===== src/rtl/trng_sampler.sv =====
// trng_sampler: synchronizes the raw RS-latch entropy bit, samples it at a
// programmable rate, runs a repetition-count health test and von Neumann
// debiasing, and packs the debiased bits into WIDTH-bit words offered over
// a valid/ready interface.
module trng_sampler #(
    parameter int WIDTH       = 8,
    parameter int SYNC_STAGES = 2,
    parameter int DIV_W       = 8,
    parameter int REP_LIMIT   = 32
) (
    input  logic             clk,
    input  logic             rst_n,
    input  logic             en,
    input  logic             raw_in,
    input  logic [DIV_W-1:0] sample_div,
    input  logic             vn_bypass,
    output logic             rd_valid,
    input  logic             rd_ready,
    output logic [WIDTH-1:0] rd_data,
    output logic             fault
);

    localparam int BCNT_W = $clog2(WIDTH + 1);
    localparam int REP_W  = $clog2(REP_LIMIT + 1);
    localparam logic [BCNT_W-1:0] BCNT_FULL = BCNT_W'(WIDTH);
    localparam logic [REP_W-1:0]  REP_MAX   = REP_W'(REP_LIMIT);

    typedef enum logic [1:0] {
        IDLE,
        COLLECT,
        FULL,
        FAULT
    } state_t;

    state_t                 state;
    logic [SYNC_STAGES-1:0] sync;
    logic                   s_bit;
    logic [DIV_W-1:0]       div_cnt;
    logic                   tick;
    logic                   prev_bit;
    logic [REP_W-1:0]       rep_cnt;
    logic [REP_W-1:0]       rep_next;
    logic                   rep_hit;
    logic                   pend;
    logic                   a_bit;
    logic                   emit;
    logic                   emit_bit;
    logic [WIDTH-1:0]       acc;
    logic [BCNT_W-1:0]      bcnt;

    assign s_bit = sync[SYNC_STAGES-1];

    // Metastability synchronizer for the asynchronous entropy bit; always runs.
    always_ff @(posedge clk or negedge rst_n) begin
        if (!rst_n) begin
            sync <= '0;
        end else begin
            sync <= {sync[SYNC_STAGES-2:0], raw_in};
        end
    end

    // Sample strobe, health-test next count and von Neumann bit extraction.
    always_comb begin
        tick     = en && (state != IDLE) && (div_cnt == sample_div);
        rep_next = REP_W'(1);
        if ((rep_cnt != '0) && (s_bit == prev_bit)) begin
            rep_next = (rep_cnt == REP_MAX) ? rep_cnt : rep_cnt + REP_W'(1);
        end
        rep_hit  = tick && (rep_next == REP_MAX);
        emit     = 1'b0;
        emit_bit = s_bit;
        if (tick) begin
            if (vn_bypass) begin
                emit = 1'b1;
            end else if (pend) begin
                emit     = (a_bit != s_bit);
                emit_bit = a_bit;
            end
        end
    end

    // Control FSM with divider, health test, debias pairing, accumulator and
    // output register; priority is en=0, then fault, then transfer, then accept.
    always_ff @(posedge clk or negedge rst_n) begin
        if (!rst_n) begin
            state    <= IDLE;
            div_cnt  <= '0;
            prev_bit <= 1'b0;
            rep_cnt  <= '0;
            fault    <= 1'b0;
            pend     <= 1'b0;
            a_bit    <= 1'b0;
            acc      <= '0;
            bcnt     <= '0;
            rd_valid <= 1'b0;
            rd_data  <= '0;
        end else if (!en) begin
            state    <= IDLE;
            div_cnt  <= '0;
            prev_bit <= 1'b0;
            rep_cnt  <= '0;
            fault    <= 1'b0;
            pend     <= 1'b0;
            a_bit    <= 1'b0;
            acc      <= '0;
            bcnt     <= '0;
            if (rd_valid && rd_ready) begin
                rd_valid <= 1'b0;
            end
        end else begin
            if (state != IDLE) begin
                div_cnt <= tick ? '0 : div_cnt + DIV_W'(1);
            end

            if (tick) begin
                prev_bit <= s_bit;
                rep_cnt  <= rep_next;
                if (rep_hit) begin
                    fault <= 1'b1;
                end
                if (vn_bypass) begin
                    pend <= 1'b0;
                end else begin
                    pend <= ~pend;
                    if (!pend) begin
                        a_bit <= s_bit;
                    end
                end
            end

            // A load in FULL below overrides this clear in the same cycle.
            if (rd_valid && rd_ready) begin
                rd_valid <= 1'b0;
            end

            case (state)
                IDLE: begin
                    state <= COLLECT;
                end
                COLLECT: begin
                    if (rep_hit) begin
                        state <= FAULT;
                        acc   <= '0;
                        bcnt  <= '0;
                    end else if (emit && (bcnt < BCNT_FULL)) begin
                        acc  <= {acc[WIDTH-2:0], emit_bit};
                        bcnt <= bcnt + BCNT_W'(1);
                        if (bcnt == BCNT_FULL - BCNT_W'(1)) begin
                            state <= FULL;
                        end
                    end
                end
                FULL: begin
                    if (rep_hit) begin
                        state <= FAULT;
                        acc   <= '0;
                        bcnt  <= '0;
                    end else if (!rd_valid || rd_ready) begin
                        rd_data  <= acc;
                        rd_valid <= 1'b1;
                        bcnt     <= '0;
                        state    <= COLLECT;
                    end
                end
                FAULT: begin
                    acc  <= '0;
                    bcnt <= '0;
                end
                default: begin
                    state <= IDLE;
                end
            endcase
        end
    end

endmodule

===== config.mk =====
export PLATFORM = ihp-sg13g2
export DESIGN_NAME = trng_sampler
export DESIGN_NICKNAME = d
export VERILOG_FILES = /design/src/rtl/trng_sampler.sv
export SDC_FILE = /design/constraint.sdc
export NUM_CORES = 1
export LEC_CHECK = 0
export ABC_CLOCK_PERIOD_IN_PS = 2400
export BUFFER_PORTS_ARGS = -buffer_cell sg13g2_buf_2
export CORE_MARGIN = 20
export CORE_UTILIZATION = 30
export DETAILED_ROUTE_END_ITERATION = 6
export PLACE_DENSITY = 0.49
export SYNTH_ARGS = -nofsm -noshare
export SYNTH_HDL_FRONTEND = slang
export SYNTH_SLANG_ARGS = --single-unit
export TNS_END_PERCENT = 30

===== constraint.sdc =====
create_clock -name clk -period 2.4 [get_ports clk]
set_input_delay 0.72 -clock clk [delete_from_list [all_inputs] [get_ports clk]]
set_output_delay 0.72 -clock clk [all_outputs]
set_load 0.05 [all_outputs]

==> flow_metrics.env, run 1 <==
export IMPL_dr_pass1_iters=5
export IMPL_htreeDepth=3
export IMPL_rows=29
export IMPL_antennaDiodeCount=0
export IMPL_nWellTaps=0
export IMPL_area_delta_synth_final_pct=9.74
export IMPL_critPathBufInv=2
export IMPL_cts_tree="done"
export IMPL_dieArea_sq_mm=0.0241
export IMPL_synth_nets=247
export IMPL_worstHoldPathType="flip-flop to flip-flop"
export IMPL_slew_violations=0
export IMPL_critical_path_slowest_cell="nor4_2"
export IMPL_fin_total_pwr_mw=1.35
export IMPL_p_seq_share_pct=73.1
export IMPL_slowest_delay_ns=0.27
export IMPL_drv_fanout=0
export IMPL_drt_wl_total_mm=6.69
export IMPL_wl_metal3_mm=3.18
export IMPL_wire_per_inst_um=24.1
export IMPL_hold_viol=0
export IMPL_synth_main_ff_cell="dfrbpq_1"
export IMPL_dp_hpwl_mm=5.07
export IMPL_power_leakage_nw=522
export IMPL_fp_dieW_um=155
export IMPL_start_util_pct=31.7
export IMPL_cts_buffer_depth=2
export IMPL_drt_iter0_markers=43
export IMPL_path_class="input pin to flip-flop"
export IMPL_finalCritPeriodShare_pct=77.0
export IMPL_slew_headroom_pct=75.5
export IMPL_grt_max_degree=9
export IMPL_combPwrFrac_pct=4.1
export IMPL_cts_setup_buffers=0
export IMPL_synth_avg_cell_area_sq_um=17.1
export IMPL_cp_end_kind="flip-flop"
export IMPL_hold_slack_ns=0.197
export IMPL_ctsResizeCount=0
export IMPL_critPathMaxFanout=8
export IMPL_yosys_warnings=1
export IMPL_grt_pass1_vias=1755
export IMPL_power_switching_uw=207
export IMPL_rsz0062_at_grt="false"
export IMPL_ctsHoldBuffers=0
export IMPL_grt_pass1_wl_mm=10.7
export IMPL_critPathRequiredTime_ns=2.52
export IMPL_max_vdd_ir_drop_uv=4590
export IMPL_cts_sinks=43
export IMPL_drive_gt1_share_pct=13.3
export IMPL_nNetsFinal=289
export IMPL_metal2Wirelength_mm=3.39
export IMPL_path_cells="buf_2 > xnor2_1 > nand4_1 > or3_1 > nor4_2 > buf_1 > a21o_1"
export IMPL_p_sw_share_pct=15.3
export IMPL_cts_root_buffer_cell="buf_4"
export IMPL_synth_area_sq_mm=0.00398
export IMPL_portBuffers=23
export IMPL_route_detailed_drc=0
export IMPL_status="completed"
export IMPL_synth_cells=233
export IMPL_ys_seq_area_share_pct=52.9
export IMPL_start_kind="input pin"
export IMPL_final_cell_mix="43 x dfrbpq_1, 29 x nand2_1, 24 x buf_2"
export IMPL_clkTransAtPathRegs_ns=0.05
export IMPL_wl_metal4_um=115
export IMPL_tightest_slew_ns=0.615
export IMPL_fmax_mhz=541
export IMPL_synth_distinct_cells=30
export IMPL_cts_buffers_inserted=9
export IMPL_power_internal_mw=1.15
export IMPL_fin_skew_ns=0.00469
export IMPL_path_delay_family="simple AND/OR/NAND/NOR gates"
export IMPL_grt_antenna_before_repair=0
export IMPL_setup_viol=0
export IMPL_final_common_cell="dfrbpq_1"
export IMPL_die_y_um=155
export IMPL_fp_coreArea_sq_mm=0.0126
export IMPL_finalWeightedCongestion=0.494
export IMPL_gr_total_overflow=0
export IMPL_ys_ff_latch=43
export IMPL_crit_arrival_ns=1.96
export IMPL_final_min_clock_period_ns=1.85
export IMPL_routed_via_density=6.13
export IMPL_ant_nets=0
export IMPL_dr_total_vias=1704
export IMPL_power_density_mw_per_mm2=310
export IMPL_clk_insertion_delay_late_ns=0.23
export IMPL_grt_usage_pct=4.03
export IMPL_ios=24
export IMPL_cap_violations=0
export IMPL_finalSetupTns_ns=0
export IMPL_p_clk_share_pct=22.8
flip-flops by register name, summed over array words and instances, names as in the netlist:
signal / count
a_bit: 1
acc: 8
bcnt: 4
div_cnt: 8
fault: 1
pend: 1
prev_bit: 1
rd_data: 8
rd_valid: 1
rep_cnt: 6
state: 2
sync: 2
logic make-up (layout without fill, tap and decap cells):
family                 count (synthesis)  count (layout)  share of synthesized area (%)
buffers and inverters                 23              68                           4.55
AO/OA/AOI/OAI                         38              38                           9.10
flip-flops                            43              43                           52.9
AND/OR/NAND/NOR                      103             103                           23.2
multiplexers                           9               9                           4.10
XOR/XNOR                              17              17                           6.19
stage by stage:
| step | setup slack [ns] | std cells | area (sq um) | utilization [%] |
|---|---|---|---|---|
| 4_1_cts | 0.538 | 278 | 4370 | 34.8 |
| 3_3_place_gp | 0.289 | 264 | 4210 | 33.5 |
| 5_1_grt | 0.441 | 278 | 4370 | 34.8 |
| 6_report | 0.553 | 278 | 4370 | 34.8 |
| 3_5_place_dp | 0.277 | 264 | 4210 | 33.5 |
| 2_1_floorplan | 0.688 | 233 | 3980 | - |
power groups by stage:
stage	sequential [mW]	clock, mW	combinational, mW
2_1_floorplan	1.00	0	0.0294
3_3_place_gp	1.00	0	0.0562
6_report	0.989	0.309	0.0556
4_1_cts	0.988	0.327	0.0565
3_5_place_dp	1.00	0	0.0563
5_1_grt	0.989	0.353	0.0623
cells in the mapped netlist (all sizes together) (2+ instances only):
cell	count	area (sq um)
dfrbpq	43	2110
nand2	30	221
nor2	21	152
o21ai	19	172
inv	13	70.8
nand3	12	109
a21oi	11	99.8
nand4	11	120
xnor2	11	160
buf	10	111
mux2	9	163
a22oi	6	65.1
nor3	6	61.7
xor2	6	87.1
nor2b	5	45.4
and2	4	36.3
nand2b	3	27.2
nor4	3	54.4
or2	3	27.2
a21o	2	25.4
and4	2	29.0
layout make-up:
cell class              instances  area (sq um)
clock buffers                   9           131
clock inverters                 5          27.2
fillers                       840          8200
inverters                      13          70.8
multi-input cells             167          1700
flip-flops and latches         43          2110
repair buffers                 41           341
metal layers:
layer	up-vias	GRT usage (%)	share of wire (%)
Metal5	-	0	0
Metal4	0	0	1.7
Metal3	21	7.04	48
Metal2	764	9.33	51
Metal1	919	-	-
final timing paths:
path,startpoint,slack [ns],cells past startpoint,endpoint
max,sample_div[2],0.55,7,acc[0]
min,sync[0],0.20,0,sync[1]
max reg2reg,sync[1],0.73,5,rd_data[2]
min reg2reg,sync[0],0.20,0,sync[1]
max in group asynchronous,rst_n,1.15,4,div_cnt[4]
min in group asynchronous,rst_n,0.67,1,prev_bit
(Power assumes the default switching activity.)
==> inputs of run 2 (changes only) <==
--- a/config.mk
+++ b/config.mk
@@ -5,7 +5,7 @@
 export SDC_FILE = /design/constraint.sdc
 export NUM_CORES = 1
 export LEC_CHECK = 0
-export ABC_CLOCK_PERIOD_IN_PS = 2400
+export ABC_CLOCK_PERIOD_IN_PS = 1800
 export BUFFER_PORTS_ARGS = -buffer_cell sg13g2_buf_2
 export CORE_MARGIN = 20
 export CORE_UTILIZATION = 30
==> constraint.sdc (replaced) <==
create_clock -name clk -period 1.8 [get_ports clk]
set_input_delay 0.54 -clock clk [delete_from_list [all_inputs] [get_ports clk]]
set_output_delay 0.54 -clock clk [all_outputs]
set_load 0.05 [all_outputs]
==> run 2 against run 1 <==
Setup slack worse by 0.32 ns; clock skew is 0.0011 ns higher; final cell count is 2.9% higher; utilization is 0.52 points higher; routed wire length is 1.5% higher; largest cell class unchanged; count of clock-buffer cells in the layout stayed put; global-route usage is 0.10 points higher; power is 33% higher; non-clock buffer count is 8 higher; clock power is 33% higher; sequential power is 33% higher; hold slack better by 0.0034 ns.
==> flow_metrics.env, run 2 (synthesis results as in run 1) <==
export IMPL_grt_antenna_before_repair=0
export IMPL_gr_total_overflow=0
export IMPL_drt_wl_total_mm=6.79
export IMPL_dr_total_vias=1695
export IMPL_power_leakage_nw=518
export IMPL_finalWeightedCongestion=0.490
export IMPL_routed_via_density=5.93
export IMPL_drv_fanout=0
export IMPL_crit_arrival_ns=1.68
export IMPL_tightest_slew_ns=0.645
export IMPL_hold_slack_ns=0.200
export IMPL_start_util_pct=31.7
export IMPL_fin_skew_ns=0.00582
export IMPL_rr_worst_depth=6
export IMPL_grt_pass1_wl_mm=11.1
export IMPL_nNetsFinal=297
export IMPL_cp_startpoint="sample_div[5]"
export IMPL_htreeDepth=3
export IMPL_rsz0062_at_grt="false"
export IMPL_fp_dieW_um=155
export IMPL_rows=29
export IMPL_ant_nets=0
export IMPL_power_internal_mw=1.53
export IMPL_final_common_cell="dfrbpq_1"
export IMPL_p_clk_share_pct=22.8
export IMPL_cts_sinks=43
export IMPL_power_density_mw_per_mm2=407
export IMPL_fin_total_pwr_mw=1.81
export IMPL_power_switching_uw=275
export IMPL_dpl_cell_area_sq_mm=0.00428
export IMPL_nWellTaps=0
export IMPL_drt_iter0_markers=84
export IMPL_drive_gt1_share_pct=13.3
export IMPL_whs_path_depth=0
export IMPL_die_y_um=155
export IMPL_finalCritPeriodShare_pct=87.2
export IMPL_wire_per_inst_um=23.7
export IMPL_grt_max_degree=9
export IMPL_final_cell_area_sq_mm=0.00444
export IMPL_largest_registers="acc x8, div_cnt x8, rd_data x8"
export IMPL_ctsHoldBuffers=0
export IMPL_cts_buffers_inserted=9
export IMPL_clk_insertion_delay_late_ns=0.23
export IMPL_hold_viol=0
export IMPL_fillers=842
export IMPL_final_min_clock_period_ns=1.57
export IMPL_r2r_start="rep_cnt[1]"
export IMPL_cp_end_kind="flip-flop"
export IMPL_dieArea_sq_mm=0.0241
export IMPL_critPathRequiredTime_ns=1.91
export IMPL_metal2Wirelength_mm=3.54
export IMPL_start_kind="input pin"
export IMPL_antennaDiodeCount=0
export IMPL_cts_buffer_depth=2
export IMPL_cts_tree="done"
export IMPL_wl_metal3_mm=3.19
export IMPL_clkTransAtPathRegs_ns=0.05
export IMPL_dr_pass1_iters=4
export IMPL_worstHoldPathType="flip-flop to flip-flop"
export IMPL_grt_usage_pct=4.13
export IMPL_slew_violations=0
export IMPL_combPwrFrac_pct=4.1
export IMPL_cts_setup_buffers=0
export IMPL_critPathMaxFanout=8
export IMPL_post_place_cells=272
export IMPL_portBuffers=23
export IMPL_status="completed"
export IMPL_setup_viol=0
export IMPL_finalNonFillerCells=286
export IMPL_fp_coreArea_sq_mm=0.0126
export IMPL_dp_hpwl_mm=5.27
export IMPL_max_vdd_ir_drop_uv=6430
export IMPL_area_delta_synth_final_pct=11.4
export IMPL_route_detailed_drc=0
export IMPL_path_class="input pin to flip-flop"
export IMPL_cap_violations=0
export IMPL_slew_headroom_pct=74.3
export IMPL_p_sw_share_pct=15.2
export IMPL_final_cell_mix="43 x dfrbpq_1, 29 x nand2_1, 24 x buf_2, 24 x buf_1, 21 x nor2_1"
export IMPL_fmax_mhz=637
export IMPL_worstHoldStart="sync[0]"
export IMPL_wl_metal4_um=55
export IMPL_ios=24
export IMPL_grt_pass1_vias=1802
export IMPL_cts_root_buffer_cell="buf_4"
export IMPL_p_seq_share_pct=73.0
export IMPL_ctsResizeCount=0
-- run 2: changes by cell type in the layout (fill, tap and decap cells not counted) --
cell,before,now
buf_4,9,10
buf_1,17,24
-- run 2: stage by stage --
step | util (%) | setup TNS [ns] | setup slack (ns)
floorplan | - | 0 | 0.268
global placement | 34.0 | 0 | 0.00339
detailed placement | 34.0 | -0.0602 | -0.0151
CTS | 35.3 | 0 | 0.216
global route | 35.3 | 0 | 0.109
finish | 35.3 | 0 | 0.230
-- run 2: power groups by stage --
| stage | Combinational, mW | Clock [mW] | Sequential, mW |
|---|---|---|---|
| floorplan | 0.0393 | 0 | 1.33 |
| global placement | 0.0757 | 0 | 1.34 |
| detailed placement | 0.0765 | 0 | 1.34 |
| CTS | 0.0767 | 0.427 | 1.32 |
| global route | 0.0856 | 0.469 | 1.32 |
| finish | 0.0750 | 0.412 | 1.32 |
-- run 2: final timing paths --
path	endpoint	slack, ns
setup / recovery	rd_data[3]	0.23
hold / removal	sync[1]	0.20
setup reg to reg	rd_data[3]	0.23
hold reg to reg	sync[1]	0.20
max in group asynchronous	rd_data[5]	0.86
min in group asynchronous	rep_cnt[5]	0.51
-- run 2: critical path: stages --
cell	delay, ns
buf_2	0.06
xnor2_1	0.09
nand4_1	0.10
nor3_2	0.06
nand2_2	0.04
nand4_1	0.54
mux2_1	0.25
-- run 2: area by class of cell --
class | count | area [sq um] | share of cell area, %
clock buffer | 9 | 131 | 2.94
sequential | 43 | 2110 | 47.5
inverter | 13 | 70.8 | 1.59
multi-input combinational | 167 | 1700 | 38.2
clock inverter | 5 | 27.2 | 0.613
timing repair buffer | 49 | 406 | 9.16
-- run 2: metal layers --
metal | GRT usage (%) | part of all wire [%] | vias up
Metal1 | - | - | 940
Metal2 | 9.77 | 52 | 744
Metal3 | 7.07 | 47 | 11
Metal4 | 0 | 0.81 | 0
Metal5 | 0 | 0 | -
==> inputs of run 3 (changes only) <==
--- a/config.mk
+++ b/config.mk
@@ -5,6 +5,7 @@
 export SDC_FILE = /design/constraint.sdc
 export NUM_CORES = 1
 export LEC_CHECK = 0
+export ABC_AREA = 1
 export ABC_CLOCK_PERIOD_IN_PS = 1800
 export BUFFER_PORTS_ARGS = -buffer_cell sg13g2_buf_2
 export CORE_MARGIN = 20
==> run 3 against run 2 <==
Sequential cell count stayed put; non-clock buffer count is 1 higher; critical path depth is 6 higher; final cell count rose by 22%; clock power grew 1%; routed wire length increased by 7.6%.
==> flow_metrics.env, run 3 <==
export IMPL_largest_registers="acc x8, div_cnt x8, rd_data x8"
export IMPL_wire_per_inst_um=21.0
export IMPL_wl_metal4_um=68
export IMPL_critical_path_slowest_cell="nor2_1"
export IMPL_cpMostUsedCell="nand2_1"
export IMPL_hold_viol=0
export IMPL_ctsResizeCount=0
export IMPL_status="completed"
export IMPL_route_detailed_drc=0
export IMPL_r2r_slack_ns=0.28
export IMPL_finalWeightedCongestion=0.468
export IMPL_rr_worst_depth=13
export IMPL_drive_gt1_share_pct=15.2
export IMPL_crit_arrival_ns=1.65
export IMPL_clk_insertion_delay_late_ns=0.24
export IMPL_hold_slack_ns=0.211
export IMPL_cts_tree="done"
export IMPL_synth_area_sq_mm=0.00419
export IMPL_synth_top_area_share_pct=50.3
export IMPL_power_density_mw_per_mm2=583
export IMPL_finalCritPeriodShare_pct=85.1
export IMPL_synth_distinct_cells=24
export IMPL_ys_seq_area_share_pct=50.3
export IMPL_critPathBufInv=2
export IMPL_worstHoldPathType="flip-flop to flip-flop"
export IMPL_max_vdd_ir_drop_uv=4570
export IMPL_htreeDepth=3
export IMPL_post_synth_top_count_cell="nand2_1"
export IMPL_die_y_um=158
export IMPL_cp_startpoint="sample_div[2]"
export IMPL_dp_hpwl_mm=5.84
export IMPL_rows=30
export IMPL_cts_buffers_inserted=9
export IMPL_wl_metal3_mm=3.49
export IMPL_antennaDiodeCount=0
export IMPL_crit_path_end="bcnt[2]"
export IMPL_dr_pass1_iters=4
export IMPL_fp_dieW_um=158
export IMPL_regToRegEndpoint="bcnt[1]"
export IMPL_ys_ff_latch=43
export IMPL_final_cell_mix="52 x nand2_1, 43 x dfrbpq_1, 39 x inv_1"
export IMPL_grt_antenna_before_repair=0
export IMPL_drt_wl_total_mm=7.31
export IMPL_nWellTaps=0
export IMPL_cp_end_kind="flip-flop"
export IMPL_synth_cells=289
export IMPL_path_delay_family="simple AND/OR/NAND/NOR gates"
export IMPL_finalSetupTns_ns=0
export IMPL_start_util_pct=31.4
export IMPL_routed_via_density=5.69
export IMPL_synth_common_cells="52 x nand2_1, 43 x dfrbpq_1, 34 x inv_1, 34 x nor2_1, 22 x o21ai_1"
export IMPL_synth_avg_cell_area_sq_um=14.5
export IMPL_path_cells="buf_2 > xor2_1 > nor2_1 > nor2b_1 > nand3_1 > nor2_2 > nand2_2 > buf_2 > nand4_1 > nand2_1 > nor2_1 > nand2_1 > nand2_1"
export IMPL_slowest_delay_ns=0.15
export IMPL_netlist_top_cells_area="dfrbpq_1 50%, nand2_1 9.0%, nor2_1 5.9%"
export IMPL_fp_coreArea_sq_mm=0.0133
export IMPL_grt_pass1_vias=2077
export IMPL_critPathMaxFanout=4
export IMPL_portBuffers=23
export IMPL_metal2Wirelength_mm=3.75
export IMPL_clkTransAtPathRegs_ns=0.04
export IMPL_critPathRequiredTime_ns=1.92
export IMPL_r2r_start="rep_cnt[1]"
export IMPL_ant_nets=0
export IMPL_ios=24
export IMPL_setup_viol=0
export IMPL_dr_total_vias=1979
export IMPL_fillers=887
export IMPL_rsz0062_at_grt="false"
export IMPL_tightest_slew_ns=0.264
export IMPL_synth_main_ff_cell="dfrbpq_1"
export IMPL_gr_total_overflow=0
export IMPL_start_kind="input pin"
export IMPL_yosys_area_top_type="dfrbpq_1"
export IMPL_path_class="input pin to flip-flop"
export IMPL_cts_buffer_depth=2
export IMPL_slew_violations=0
export IMPL_cts_setup_buffers=0
export IMPL_nNetsFinal=359
export IMPL_slew_headroom_pct=89.5
export IMPL_synth_nets=303
export IMPL_final_cell_area_sq_mm=0.00473
export IMPL_grt_max_degree=9
export IMPL_ctsHoldBuffers=0
export IMPL_dieArea_sq_mm=0.0250
export IMPL_drv_fanout=0
export IMPL_grt_pass1_wl_mm=12.1
export IMPL_crit_cells=13
export IMPL_grt_usage_pct=4.36
export IMPL_power_leakage_nw=552
export IMPL_fmax_mhz=653
export IMPL_area_delta_synth_final_pct=13.0
export IMPL_dpl_cell_area_sq_mm=0.00457
export IMPL_fin_skew_ns=0.00931
export IMPL_drt_iter0_markers=59
export IMPL_cts_sinks=43
export IMPL_yosys_warnings=1
export IMPL_final_min_clock_period_ns=1.53
export IMPL_cts_root_buffer_cell="buf_4"
export IMPL_cap_violations=0
export IMPL_final_common_cell="nand2_1"
run 3: cell count changes after synthesis, sizes merged, moves of 6 or more:
| cell | previous run | this run |
|---|---|---|
| nand4 | 11 | 5 |
| mux2 | 9 | 2 |
| nand3 | 12 | 20 |
| a21oi | 11 | 19 |
| a22oi | 6 | 0 |
| nand2 | 30 | 58 |
| nor2 | 21 | 38 |
| inv | 13 | 37 |
run 3: cell families after synthesis:
| kind of cell | after synthesis | synth area share, % |
|---|---|---|
| mux | 2 | 0.867 |
| buf+inv | 42 | 6.24 |
| flops | 43 | 50.3 |
| compound gates | 43 | 9.49 |
| xor+xnor | 11 | 3.81 |
| simple gates | 148 | 29.3 |
run 3: worst min path at each step:
stage	start	end	slack, ns	cells past startpoint
4_1_cts	sync[0]	sync[1]	0.22	0
3_3_place_gp	sync[0]	sync[1]	0.21	0
3_5_place_dp	sync[0]	sync[1]	0.20	0
2_1_floorplan	sync[0]	sync[1]	0.18	0
5_1_grt	sync[0]	sync[1]	0.23	0
6_report	sync[0]	sync[1]	0.21	0
run 3: final cells by class:
class	instances	area, sq um	share of cell area, %
sequential	43	2110	44.5
clock inverter	5	27.2	0.575
inverter	37	207	4.37
multi-input combinational	204	1820	38.4
timing repair buffer	50	441	9.32
clock buffer	9	131	2.76
run 3: per-stage QoR:
step	power, mW	setup slack, ns	util (%)	instances
detailed placement	2.37	0.0286	34.3	334
finish	2.76	0.269	35.5	348
global route	2.91	0.0778	35.5	348
CTS	2.79	0.257	35.5	348
floorplan	2.16	0.205	-	289
global placement	2.37	0.0633	34.3	334
run 3: worst reg2reg max path, stage by stage (launching register included):
cell and delay (ns):
dfrbpq_1 0.22, nor2_2 0.09, nand2_1 0.10, nor3_1 0.13, nor2b_2 0.08, nand3_1 0.07
nor2_2 0.05, nand2_2 0.06, buf_1 0.09, nand3_1 0.15, buf_4 0.14, nor3_1 0.10
nand2_1 0.07, nand2_1 0.04
run 3: where the power goes:
| part | switching [mW] | internal (mW) |
|---|---|---|
| Clock | 0.225 | 0.192 |
| Sequential | 0.0771 | 1.60 |
| Combinational | 0.428 | 0.235 |
run 3: routing by layer:
layer | up-vias | share of wire [%] | global-route usage [%]
Metal5 | - | 0 | 0
Metal4 | 0 | 0.93 | 0
Metal2 | 887 | 51 | 10.1
Metal1 | 1072 | - | -
Metal3 | 20 | 48 | 7.60
